### src/rtl/ddr3_init_seq.sv
// DDR3 power-up / mode-register initialisation sequencer with periodic refresh scheduling.
// One shared down-counter times every wait; the refresh backlog saturates at 8 postponed refreshes.
module ddr3_init_seq #(
  parameter int unsigned DDR_ROW_BITS = 13,
  parameter int unsigned RESET_CYCLES = 20000,
  parameter int unsigned CKE_CYCLES   = 50000,
  parameter int unsigned TXPR_CYCLES  = 17,
  parameter int unsigned TMRD_CYCLES  = 4,
  parameter int unsigned TMOD_CYCLES  = 12,
  parameter int unsigned TZQ_CYCLES   = 512,
  parameter int unsigned TRP_CYCLES   = 2,
  parameter int unsigned TREFI_CYCLES = 780,
  parameter logic [DDR_ROW_BITS-1:0] MR0 = DDR_ROW_BITS'(13'h0520),
  parameter logic [DDR_ROW_BITS-1:0] MR1 = DDR_ROW_BITS'(13'h0004),
  parameter logic [DDR_ROW_BITS-1:0] MR2 = DDR_ROW_BITS'(13'h0000),
  parameter logic [DDR_ROW_BITS-1:0] MR3 = DDR_ROW_BITS'(13'h0000)
) (
  input  logic                    clock,
  input  logic                    reset,
  output logic                    dfi_rst_no,
  output logic                    dfi_cke_o,
  output logic                    cfg_run_o,
  output logic                    cfg_req_o,
  input  logic                    cfg_rdy_i,
  output logic [2:0]              cfg_cmd_o,
  output logic [2:0]              cfg_ba_o,
  output logic [DDR_ROW_BITS-1:0] cfg_adr_o,
  output logic                    ref_req_o,
  input  logic                    ref_ack_i,
  output logic                    ref_urgent_o
);

  localparam int unsigned CNT_W    = 16;
  localparam int unsigned PEND_W   = 4;
  localparam int unsigned PEND_MAX = 8;

  localparam logic [2:0] CMD_MRS  = 3'b000;
  localparam logic [2:0] CMD_PRE  = 3'b010;
  localparam logic [2:0] CMD_ZQCL = 3'b110;
  localparam logic [2:0] CMD_NOP  = 3'b111;

  localparam logic [DDR_ROW_BITS-1:0] ADR_A10 = DDR_ROW_BITS'(1024);

  typedef enum logic [3:0] {
    S_RST, S_CKELO, S_XPR, S_MR2, S_MR3, S_MR1, S_MR0, S_ZQCL, S_PREA, S_RUN
  } state_e;

  // Counter load value for a wait of n cycles
  function automatic logic [CNT_W-1:0] ld(input int unsigned n);
    return CNT_W'(n - 1);
  endfunction

  state_e                  state_q, state_d;
  logic [CNT_W-1:0]        cnt_q, cnt_d;
  logic                    rst_n_q, rst_n_d;
  logic                    cke_q, cke_d;
  logic                    run_q, run_d;
  logic                    req_q, req_d;
  logic [2:0]              cmd_q, cmd_d;
  logic [2:0]              ba_q, ba_d;
  logic [DDR_ROW_BITS-1:0] adr_q, adr_d;
  logic [PEND_W-1:0]       pend_q, pend_d;
  logic                    ref_req_q, ref_req_d;
  logic                    urgent_q, urgent_d;

  logic                    cnt_zero;
  logic [CNT_W-1:0]        cnt_dec;
  state_e                  cmd_next;
  logic [CNT_W-1:0]        wait_ld;

  // Successor and post-command wait for each command state
  always_comb begin
    cmd_next = S_RUN;
    wait_ld  = '0;
    case (state_q)
      S_MR2:   begin cmd_next = S_MR3;  wait_ld = ld(TMRD_CYCLES); end
      S_MR3:   begin cmd_next = S_MR1;  wait_ld = ld(TMRD_CYCLES); end
      S_MR1:   begin cmd_next = S_MR0;  wait_ld = ld(TMRD_CYCLES); end
      S_MR0:   begin cmd_next = S_ZQCL; wait_ld = ld(TMOD_CYCLES); end
      S_ZQCL:  begin cmd_next = S_PREA; wait_ld = ld(TZQ_CYCLES);  end
      S_PREA:  begin cmd_next = S_RUN;  wait_ld = ld(TRP_CYCLES);  end
      default: begin cmd_next = S_RUN;  wait_ld = '0;              end
    endcase
  end

  always_comb begin
    state_d  = state_q;
    cnt_d    = cnt_q;
    rst_n_d  = rst_n_q;
    cke_d    = cke_q;
    run_d    = run_q;
    req_d    = req_q;
    cmd_d    = cmd_q;
    ba_d     = ba_q;
    adr_d    = adr_q;
    pend_d   = pend_q;
    cnt_zero = (cnt_q == '0);
    cnt_dec  = cnt_q - CNT_W'(1);

    case (state_q)
      S_RST: begin
        if (cnt_zero) begin
          state_d = S_CKELO;
          rst_n_d = 1'b1;
          cnt_d   = ld(CKE_CYCLES);
        end else begin
          cnt_d = cnt_dec;
        end
      end
      S_CKELO: begin
        if (cnt_zero) begin
          state_d = S_XPR;
          cke_d   = 1'b1;
          cnt_d   = ld(TXPR_CYCLES);
        end else begin
          cnt_d = cnt_dec;
        end
      end
      S_XPR: begin
        if (cnt_zero) state_d = S_MR2;
        else          cnt_d   = cnt_dec;
      end
      // req_q high: issue phase; req_q low: post-command wait
      S_MR2, S_MR3, S_MR1, S_MR0, S_ZQCL, S_PREA: begin
        if (req_q) begin
          if (cfg_rdy_i) begin
            req_d = 1'b0;
            cmd_d = CMD_NOP;
            ba_d  = '0;
            adr_d = '0;
            cnt_d = wait_ld;
          end
        end else if (cnt_zero) begin
          state_d = cmd_next;
        end else begin
          cnt_d = cnt_dec;
        end
      end
      S_RUN: begin
        cnt_d = cnt_zero ? ld(TREFI_CYCLES) : cnt_dec;
        if (cnt_zero && !ref_ack_i) begin
          if (pend_q != PEND_W'(PEND_MAX)) pend_d = pend_q + PEND_W'(1);
        end else if (!cnt_zero && ref_ack_i && (pend_q != '0)) begin
          pend_d = pend_q - PEND_W'(1);
        end
      end
      default: state_d = S_RST;
    endcase

    // Entry actions: present the next command or start the refresh timer
    if (state_d != state_q) begin
      case (state_d)
        S_MR2:  begin req_d = 1'b1; cmd_d = CMD_MRS;  ba_d = 3'd2; adr_d = MR2;     end
        S_MR3:  begin req_d = 1'b1; cmd_d = CMD_MRS;  ba_d = 3'd3; adr_d = MR3;     end
        S_MR1:  begin req_d = 1'b1; cmd_d = CMD_MRS;  ba_d = 3'd1; adr_d = MR1;     end
        S_MR0:  begin req_d = 1'b1; cmd_d = CMD_MRS;  ba_d = 3'd0; adr_d = MR0;     end
        S_ZQCL: begin req_d = 1'b1; cmd_d = CMD_ZQCL; ba_d = 3'd0; adr_d = ADR_A10; end
        S_PREA: begin req_d = 1'b1; cmd_d = CMD_PRE;  ba_d = 3'd0; adr_d = ADR_A10; end
        S_RUN:  begin run_d = 1'b1; cnt_d = ld(TREFI_CYCLES);                        end
        default: ;
      endcase
    end

    ref_req_d = (pend_d != '0);
    urgent_d  = (pend_d == PEND_W'(PEND_MAX));
  end

  always_ff @(posedge clock) begin
    if (reset) begin
      state_q   <= S_RST;
      cnt_q     <= ld(RESET_CYCLES);
      rst_n_q   <= 1'b0;
      cke_q     <= 1'b0;
      run_q     <= 1'b0;
      req_q     <= 1'b0;
      cmd_q     <= CMD_NOP;
      ba_q      <= '0;
      adr_q     <= '0;
      pend_q    <= '0;
      ref_req_q <= 1'b0;
      urgent_q  <= 1'b0;
    end else begin
      state_q   <= state_d;
      cnt_q     <= cnt_d;
      rst_n_q   <= rst_n_d;
      cke_q     <= cke_d;
      run_q     <= run_d;
      req_q     <= req_d;
      cmd_q     <= cmd_d;
      ba_q      <= ba_d;
      adr_q     <= adr_d;
      pend_q    <= pend_d;
      ref_req_q <= ref_req_d;
      urgent_q  <= urgent_d;
    end
  end

  assign dfi_rst_no   = rst_n_q;
  assign dfi_cke_o    = cke_q;
  assign cfg_run_o    = run_q;
  assign cfg_req_o    = req_q;
  assign cfg_cmd_o    = cmd_q;
  assign cfg_ba_o     = ba_q;
  assign cfg_adr_o    = adr_q;
  assign ref_req_o    = ref_req_q;
  assign ref_urgent_o = urgent_q;

endmodule
### config.mk
export PLATFORM = asap7
export DESIGN_NAME = ddr3_init_seq
export DESIGN_NICKNAME = d
export VERILOG_FILES = /design/src/rtl/ddr3_init_seq.sv
export SDC_FILE = /design/constraint.sdc
export NUM_CORES = 1
export LEC_CHECK = 0
export ABC_AREA = 1
export BUFFER_PORTS_ARGS = -buffer_cell BUFx4_ASAP7_75t_R
export CAP_MARGIN = 40
export CELL_PAD_IN_SITES_DETAIL_PLACEMENT = 0
export CELL_PAD_IN_SITES_GLOBAL_PLACEMENT = 1
export CORE_ASPECT_RATIO = 0.5
export CORE_MARGIN = 2
export CORE_UTILIZATION = 30
export CORNER = BC
export CTS_CLUSTER_SIZE = 12
export DETAILED_ROUTE_END_ITERATION = 8
export PLACE_DENSITY_LB_ADDON = 0.12
export SYNTH_ARGS = -nofsm -noshare
export SYNTH_HDL_FRONTEND = slang
export SYNTH_SLANG_ARGS = --single-unit
### constraint.sdc
# times in ps, capacitances in fF
create_clock -name clock -period 380 [get_ports clock]
set_input_delay 19 -clock clock [delete_from_list [all_inputs] [get_ports clock]]
set_output_delay 19 -clock clock [all_outputs]
set_load 0.5 [all_outputs]
# After elaboration in Yosys (flattened, before gate mapping)
# Cells that the tools add are included.
[op_classes] addsub=3 eq_ne=19 muxes=41 reduce_logical=19
[op_table] operator="16-bit 2-to-1 mux" count=8
[op_table] operator="16-bit case mux with 5 select lines" count=1
[op_table] operator="13-bit 2-to-1 mux" count=4
[op_table] operator="13-bit case mux with 4 select lines" count=1
[op_table] operator="4-bit case mux with 5 select lines" count=2
[op_table] operator="4-bit 2-to-1 mux" count=9
[op_table] operator="9-bit case mux with 4 select lines" count=1
[op_table] operator="4-bit by 3-bit equality test with 1-bit output, second input constant" count=8
[op_table] operator="3-bit 2-to-1 mux" count=8
[op_table] operator="4-bit equality test, second input constant" count=5
[op_table] operator="16-bit zero test" count=1
[op_table] operator="16-bit by 1-bit subtractor with 16-bit output, second input constant" count=1
[op_table] operator="4-bit by 2-bit equality test with 1-bit output, second input constant" count=3
[op_table] operator="3-bit case mux with 4 select lines" count=1
[op_table] operator="6-bit OR reduction" count=2
[op_table] operator="3-bit case mux with 3 select lines" count=1
[op_table] operator="4-bit nonzero test" count=2
[op_table] operator="2-bit AND reduction" count=3
[op_table] operator="3-bit OR reduction" count=2
[op_table] operator="1-bit 2-to-1 mux" count=5
[op_table] operator="4-bit by 1-bit adder with 4-bit output, second input constant" count=1
[op_table] operator="4-bit by 1-bit equality test with 1-bit output, second input constant" count=1
[op_table] operator="4-bit zero test" count=1
[op_table] operator="4-bit != test" count=1
[op_table] operator="6 further kinds" count=10
[word_totals] register_bits=49 inputBits=4 out_inout_bits=25 word_cells=94

# Longest topological paths before layout
# Gate-level depths: netlist (run 1).
[logic_depth] word_depth=9 ltp_mapped=13 depth_no_buf=13

# Least setup slack after synthesis (run 1)
# No wires, ideal clock.
[synth_timing] kind="register to register" from="reg cnt_q[0]" to="reg adr_q[0] (netlist: cfg_adr_o[0])" setup_ps=14.4 arrival_time_ps=266.3 required_ps=365.6 slack_ps=99.3 path_stages_with_launch=12 n_path_buf=1 period_less_slack_ps=280.7 cell_sequence="DFFHQNx1 NAND2x2 NOR2x2 NAND2x2 NOR2x2 BUFx6f AO21x1 AOI21x1 OAI21x1 OAI21x1 NAND2x2 NOR2x1"
[synth_via] elab_chain_cells=8 elab_cells_between_ends=18 classes_between="eq/ne: 7; mux: 8; reduce/logical: 3"
[synth_lines] element="start, declared" line_no="54" source="logic [CNT_W-1:0] cnt_q, cnt_d;"
[synth_lines] element="start signal, assigned" line_no="171" source="cnt_q <= ld(RESET_CYCLES);"
[synth_lines] element="start signal, assigned" line_no="184" source="cnt_q <= cnt_d;"
[synth_lines] element="16-bit zero test (*)" line_no="97" source="cnt_zero = (cnt_q == '0);"
[synth_lines] element="4-bit 2-to-1 mux" line_no="133" source="end else if (cnt_zero) begin"
[synth_lines] element="4-bit 2-to-1 mux" line_no="125" source="if (req_q) begin"
[synth_lines] element="4-bit case mux with 5 select lines (*)" line_no="100" source="case (state_q)"
[synth_lines] element="4-bit by 3-bit equality test with 1-bit output (tied with other cells)" line_no="152" source="case (state_d)"
[synth_lines] element="2-bit OR reduction (no line)"
[synth_lines] element="13-bit case mux with 4 select lines" line_no="152"
[synth_lines] element="13-bit 2-to-1 mux (*)" line_no="151" source="if (state_d != state_q) begin"
[synth_lines] element="end signal, assigned" line_no="191" source="adr_q <= adr_d;"
[synth_lines] element="end, declared" line_no="61" source="logic [DDR_ROW_BITS-1:0] adr_q, adr_d;"
# Every way passes the cells marked *; elsewhere a longest branch is shown, timed or not.
# A chain may end at the register's enable or synchronous reset.

# Worst setup path in the final report (run 1)
# Ends and elaborated chain as after synthesis.

==> flow_metrics.py, run 1 <==
metrics = {
    "worst_setup_path": {
        "crit_path_max_incr_delay_ps": 56,
        "critPathSlowestCell": "DFFHQNx1",
        "critPathTopFamily": "simple AND/OR/NAND/NOR gates",
        "critical_path_class": "reg -> reg",
        "start_kind": "flip-flop",
        "path_cells": "NAND2x2, NOR2x2, NAND2x2, NOR2x2, NAND2x1, NAND2x1, NAND2x1, NAND2x2, NAND2x1, NAND2x2, OAI21x1, NAND2x2, NOR2x1",
        "rr_worst_depth": 13,
        "arrival_ps": 351,
        "path_buf_inv": 0,
        "cp-end-kind": "flip-flop",
        "cp_common_cell": "NAND2x2",
        "crit_required_ps": 416,
        "cp_max_fo": 15,
        "cp.depth": 13,
    },
    "timing": {
        "hold_violations": 0,
        "rsz0062_at_grt": "no",
        "clock.fmax_mhz": 3170,
        "period_share_pct": 83.0,
        "maxSlewViolCount": 0,
        "period_needed_ps": 315,
        "slew_headroom_pct": 61.7,
        "setup_viol": 0,
        "final.setup_skew_ps": 3.51,
        "worst-slew-pin-transition_ps": 123,
        "worst_slack_ps": 64.8,
        "tns_ps": 0,
    },
    "synth": {
        "syn_nets": 433,
        "synthAdderAreaFrac_pct": 0,
        "synthArstFlopShare_pct": 0,
        "yosysUniqueCellTypes": 33,
        "synth-xor-area-share_pct": 1.61,
        "ys.warnings.count": 1,
        "syn_avg_cell_area_um2": 0.116,
        "yosys.area_share.simple_pct": 34.7,
        "synth_cells": 429,
        "synth_comb_area_leader": "simple AND/OR/NAND/NOR gates",
        "synth_compound_area_share_pct": 26.8,
        "ys_ff_latch": 49,
        "yosysSeqAreaShare_pct": 28.7,
        "synth_top_flop_cell": "DFFHQNx1",
        "mappedNetlistArea_um2": 49.8,
    },
    "power_and_ir_drop": {
        "power.density_nw_per_um2": 6500,
        "leakagePower_uw": 0.0376,
        "peakVddDrop_mv": 2.07,
    },
    "clocking": {
        "clock_path_buffers": 2,
        "cts_htree_levels": 2,
        "cts_buffers": 5,
        "root_buffer": "BUFx4",
        "post-cts-setup-buffers": 0,
        "cts_tree": "built",
        "cts_sinks": 49,
        "clk_latency_ps": 46,
        "path_clk_slew_ps": 23,
    },
    "detailed_routing": {
        "wl_m3_um": 503,
        "totalWireLength_mm": 1.11,
        "drt_iter0_drc": 59,
        "vias": 3405,
        "dr.pass1.iters": 3,
        "drc_errors": 0,
        "wl_m2_um": 535,
        "wl_m4_um": 59,
        "ant_nets": 0,
        "routedWlPerCell_um": 2.12,
        "via_per_inst": 6.49,
    },
    "job": {
        "maxCapViolations": 0,
    },
    "floorplanning": {
        "dieArea_um2": 291,
        "pin_count": 29,
        "start_util_pct": 30.8,
        "fp.dieH_um": 13.1,
        "rows": 33,
        "core_area_um2": 162,
        "dieWidth_um": 22.2,
    },
    "final_layout": {
        "final_util_pct": 34.1,
        "area_growth_pct": 10.8,
        "final_cell_mix": "INVx1, NAND2x1, NOR2x1",
        "drive_above_1_share_pct": 25.9,
        "diodes": 0,
        "design_area_um2": 55.2,
        "stdcell_count": 525,
        "mostFrequentLayoutCell": "INVx1",
        "fin_nets": 462,
    },
    "placement": {
        "dp_hpwl_um": 872,
        "dpl_cell_area_um2": 53.9,
        "portBuffers": 28,
        "placed_cells": 516,
        "place_ws_ps": 66.2,
        "gp_congestion": 0.539,
    },
    "status": {
        "status": "finished clean",
    },
    "global_routing": {
        "grt_overflow": 0,
        "track_usage_pct": 4.68,
        "grt_pass1_wl_mm": 1.76,
        "grt_max_degree": 22,
        "grt_pass1_vias": 3241,
    },
    "worst_hold_path": {
        "worstHoldPathType": "in -> reg",
        "holdPathStages": 3,
    },
}
[what timing repair did]
item                      4_1_cts  5_1_grt
resized for setup               0        0
hold endpoints to repair        2        0
hold buffers                    1        0
[report_power, final]
group	switching [uW]	internal, uW	leakage [uW]
combinational	9.41	5.18	0.0289
clock	76.9	72.0	0.00103
sequential	1.62	194	0.00763
[tightest hold or removal path: cells and delay by family]
| family | cells | cell delay, ps |
|---|---|---|
| AOI/OAI and AO/OA | 2 | 24 |
| buffers and inverters | 1 | 17 |
[Yosys cell counts (5+ instances only)]
cell type | n | area, um^2
OA21x2 | 23 | 2.35
BUFx2 | 5 | 0.365
INVx1 | 69 | 3.02
AND2x2 | 28 | 2.45
NOR2x2 | 6 | 0.875
NOR3x1 | 5 | 0.802
NAND3x1 | 5 | 0.802
NAND2x2 | 9 | 1.31
AO21x1 | 18 | 1.57
AOI21x1 | 31 | 3.62
DFFHQNx1 | 49 | 14.3
OAI21x1 | 29 | 3.38
NOR2x1 | 50 | 4.37
NAND2x1 | 52 | 4.55
AND3x1 | 14 | 1.22
[final cells by class]
type                    count  area [um^2]
repair buffers             31         3.11
multi-input cells         298         31.4
inverters                  73         3.25
well taps                  66         1.92
clock inverters             2        0.233
flip-flops and latches     49         14.3
fillers                   826          106
clock buffers               6        0.948
[stage by stage]
step | power [uW] | hold slack, ps
after CTS | 363 | 1.33
after detailed placement | 218 | 36.9
after global placement | 218 | 37.3
final | 359 | 2.83
after global routing | 368 | 3.03
after floorplan | 215 | 23.2
[sequential cells by signal, summed over array words and instances, names as in the netlist]
| signal | count |
|---|---|
| cfg_run_o | 1 |
| cfg_ba_o | 3 |
| dfi_cke_o | 1 |
| ref_req_o | 1 |
| cfg_cmd_o | 3 |
| dfi_rst_no | 1 |
| ref_urgent_o | 1 |
| cfg_adr_o | 13 |
| cnt_q | 16 |
| cfg_req_o | 1 |
| state_q | 4 |
| pend_q | 4 |
[cells by family (layout without fill, tap and decap cells)]
kind of cell | count (synthesis) | count (layout)
compound gates | 117 | 117
flops | 49 | 49
buf+inv | 82 | 112
simple gates | 176 | 176
xor+xnor | 5 | 5
[per-layer routing]
metal  track usage [%]  up-vias  part of all wire [%]
M7                   0        -                     0
M6                   0        0                     0
M5               0.779        0                   1.3
M4                1.21       21                   5.3
M3                8.75      110                    45
M2                11.9     1839                    48
M1                   -     1435                     -
[worst paths after layout]
path	from	end	slack, ps
worst max-delay path	cnt_q[0]$_SDFF_PP1_	cfg_adr_o[0]$_SDFF_PP0_	65
worst min-delay path	cfg_rdy_i	cfg_req_o$_SDFF_PP0_	3
worst max register to register	cnt_q[0]$_SDFF_PP1_	cfg_adr_o[0]$_SDFF_PP0_	65
worst min register to register	cfg_adr_o[6]$_SDFF_PP0_	cfg_adr_o[6]$_SDFF_PP0_	38
Power figures use the tool's default switching activity.
==> run 2: changes to the inputs <==
==> constraint.sdc (replaced) <==
# times in ps, capacitances in fF
create_clock -name clock -period 260 [get_ports clock]
set_input_delay 13 -clock clock [delete_from_list [all_inputs] [get_ports clock]]
set_output_delay 13 -clock clock [all_outputs]
set_load 0.5 [all_outputs]
==> run 2 against run 1 <==
  * Clock skew grew 0.95 ps
  * Critical path depth is the same
  * Register-to-register slack lost 60 ps
  * Sequential share of layout area shrank 3.2 points
  * Die area is the same
  * Cell count grew 15%
  * Critical endpoint is now cfg_req_o$_SDFF_PP0_
==> flow_metrics.py, run 2 (synthesis results as in run 1) <==
metrics = {
    "status": {
        "status": "finished clean",
    },
    "final_layout": {
        "mostFrequentLayoutCell": "BUFx3",
        "stdcell_count": 603,
        "diodes": 0,
        "final_cell_mix": "BUFx3, INVx1, NAND2x1",
        "regMostFlops": "cnt_q",
        "design_area_um2": 63.4,
        "drive_above_1_share_pct": 40.8,
        "final_util_pct": 39.2,
        "area_growth_pct": 27.2,
        "largest_reg_flops": 16,
        "fin_nets": 540,
        "fillers": 852,
    },
    "timing": {
        "rsz0062_at_grt": "yes",
        "setup_viol": 0,
        "period_needed_ps": 255,
        "period_share_pct": 98.2,
        "final.setup_skew_ps": 4.46,
        "maxSlewViolCount": 0,
        "slew_headroom_pct": 77.2,
        "worst-slew-pin-transition_ps": 72.9,
        "clock.fmax_mhz": 3920,
        "hold_violations": 0,
    },
    "floorplanning": {
        "dieArea_um2": 291,
        "rows": 33,
        "fp.dieH_um": 13.1,
        "start_util_pct": 30.8,
        "core_area_um2": 162,
        "pin_count": 29,
        "dieWidth_um": 22.2,
    },
    "worst_setup_path": {
        "cp-end-kind": "flip-flop",
        "cp_max_fo": 8,
        "arrival_ps": 288,
        "critical_path_class": "reg -> reg",
        "crit_required_ps": 293,
        "start_kind": "flip-flop",
    },
    "placement": {
        "dp_hpwl_um": 938,
        "gp_congestion": 0.550,
        "dpl_cell_area_um2": 59.2,
        "portBuffers": 28,
        "placed_cells": 572,
    },
    "power_and_ir_drop": {
        "switching_share_pct": 24.7,
        "leakagePower_uw": 0.0498,
        "total_power_uw": 530,
        "intPower_uw": 400,
        "power.density_nw_per_um2": 8370,
        "comb_power_share_pct": 5.1,
        "p_seq_share_pct": 53.7,
        "switchingPower_uw": 131,
        "clock_power_share_pct": 41.2,
        "peakVddDrop_mv": 4.20,
    },
    "clocking": {
        "clk_latency_ps": 46,
        "cts_htree_levels": 2,
        "cts_sinks": 49,
        "root_buffer": "BUFx4",
        "cts_tree": "built",
        "clock_path_buffers": 2,
        "path_clk_slew_ps": 24,
        "cts_buffers": 5,
    },
    "detailed_routing": {
        "totalWireLength_mm": 1.19,
        "drt_iter0_drc": 41,
        "routedWlPerCell_um": 1.98,
        "vias": 3802,
        "via_per_inst": 6.31,
        "dr.pass1.iters": 3,
        "drc_errors": 0,
        "ant_nets": 0,
    },
    "global_routing": {
        "grt_pass1_wl_mm": 1.84,
        "grt_pass1_vias": 3391,
        "grt_overflow": 0,
        "grt_max_degree": 22,
        "track_usage_pct": 4.93,
    },
    "worst_hold_path": {
        "worstHoldPathType": "in -> reg",
    },
    "job": {
        "maxCapViolations": 0,
    },
}
run 2: changes by cell type in the layout (fill, tap and decap cells not counted), sizes merged:
cell and delta:
NAND2 +1, BUF +77
run 2: power by group through the flow:
stage	registers, uW	clock network (uW)	logic, uW
floorplan	297	0	17.3
global placement	296	0	25.3
detailed placement	296	0	25.3
CTS	285	223	25.9
global route	285	231	28.3
finish	285	219	27.0
run 2: cell type report:
cell class              count  area (um^2)  area share (%)
multi-input cells         299         32.3            50.9
repair buffers            108         10.3            16.2
flip-flops and latches     49         14.4            22.7
inverters                  73         3.35            5.29
well taps                  66         1.92            3.04
clock inverters             2        0.233           0.368
clock buffers               6        0.948            1.49
run 2: metal layers:
metal  part of all wire [%]  GRT usage (%)  wire length, um  vias up
M7                        0              0                0        -
M6                        0              0                0        0
M5                      1.3          0.834               16        0
M4                      4.3           1.18               51       17
M3                       44           8.82              529      103
M2                       50           13.1              594     2090
M1                        -              -                -     1592
run 2: critical path: stages (launching register included):
cell and delay [ps]:
DFFHQNx2 49, NAND2x2 15, NOR2x2 14, NAND2x2 15
NOR2x2 20, NOR2x1 14, BUFx3 15, OAI21x1 9
NOR2x2 13, AOI21x1 13, NAND2x2 14, OAI21x1 15
BUFx3 21, AOI21x1 9
run 2: worst paths after layout:
check / slack [ps] / to / startpoint / depth (start not counted)
setup / recovery: 5 / cfg_req_o$_SDFF_PP0_ / cnt_q[0]$_SDFF_PP1_ / 13
hold / removal: 3 / cnt_q[6]$_SDFF_PP0_ / reset / 3
setup reg to reg: 5 / cfg_req_o$_SDFF_PP0_ / cnt_q[0]$_SDFF_PP1_ / 13
hold reg to reg: 38 / cfg_adr_o[0]$_SDFF_PP0_ / cfg_adr_o[0]$_SDFF_PP0_ / 1
run 2: timing repair:
action,in CTS,in global routing
hold buffers,2,0
setup buffers,0,20
setup endpoints to repair,0,20
resized for setup,0,26
endpoints found under the hold margin,11,0
run 2: through the flow:
stage                     hold slack [ps]  TNS (ps)  setup slack [ps]
after floorplan                      17.2     -84.7             -8.27
after global placement               37.3         0              5.06
after detailed placement             37.0         0              2.60
after CTS                            2.21         0              5.37
after global routing                 4.24     -59.3             -5.47
final                                3.19         0              4.68
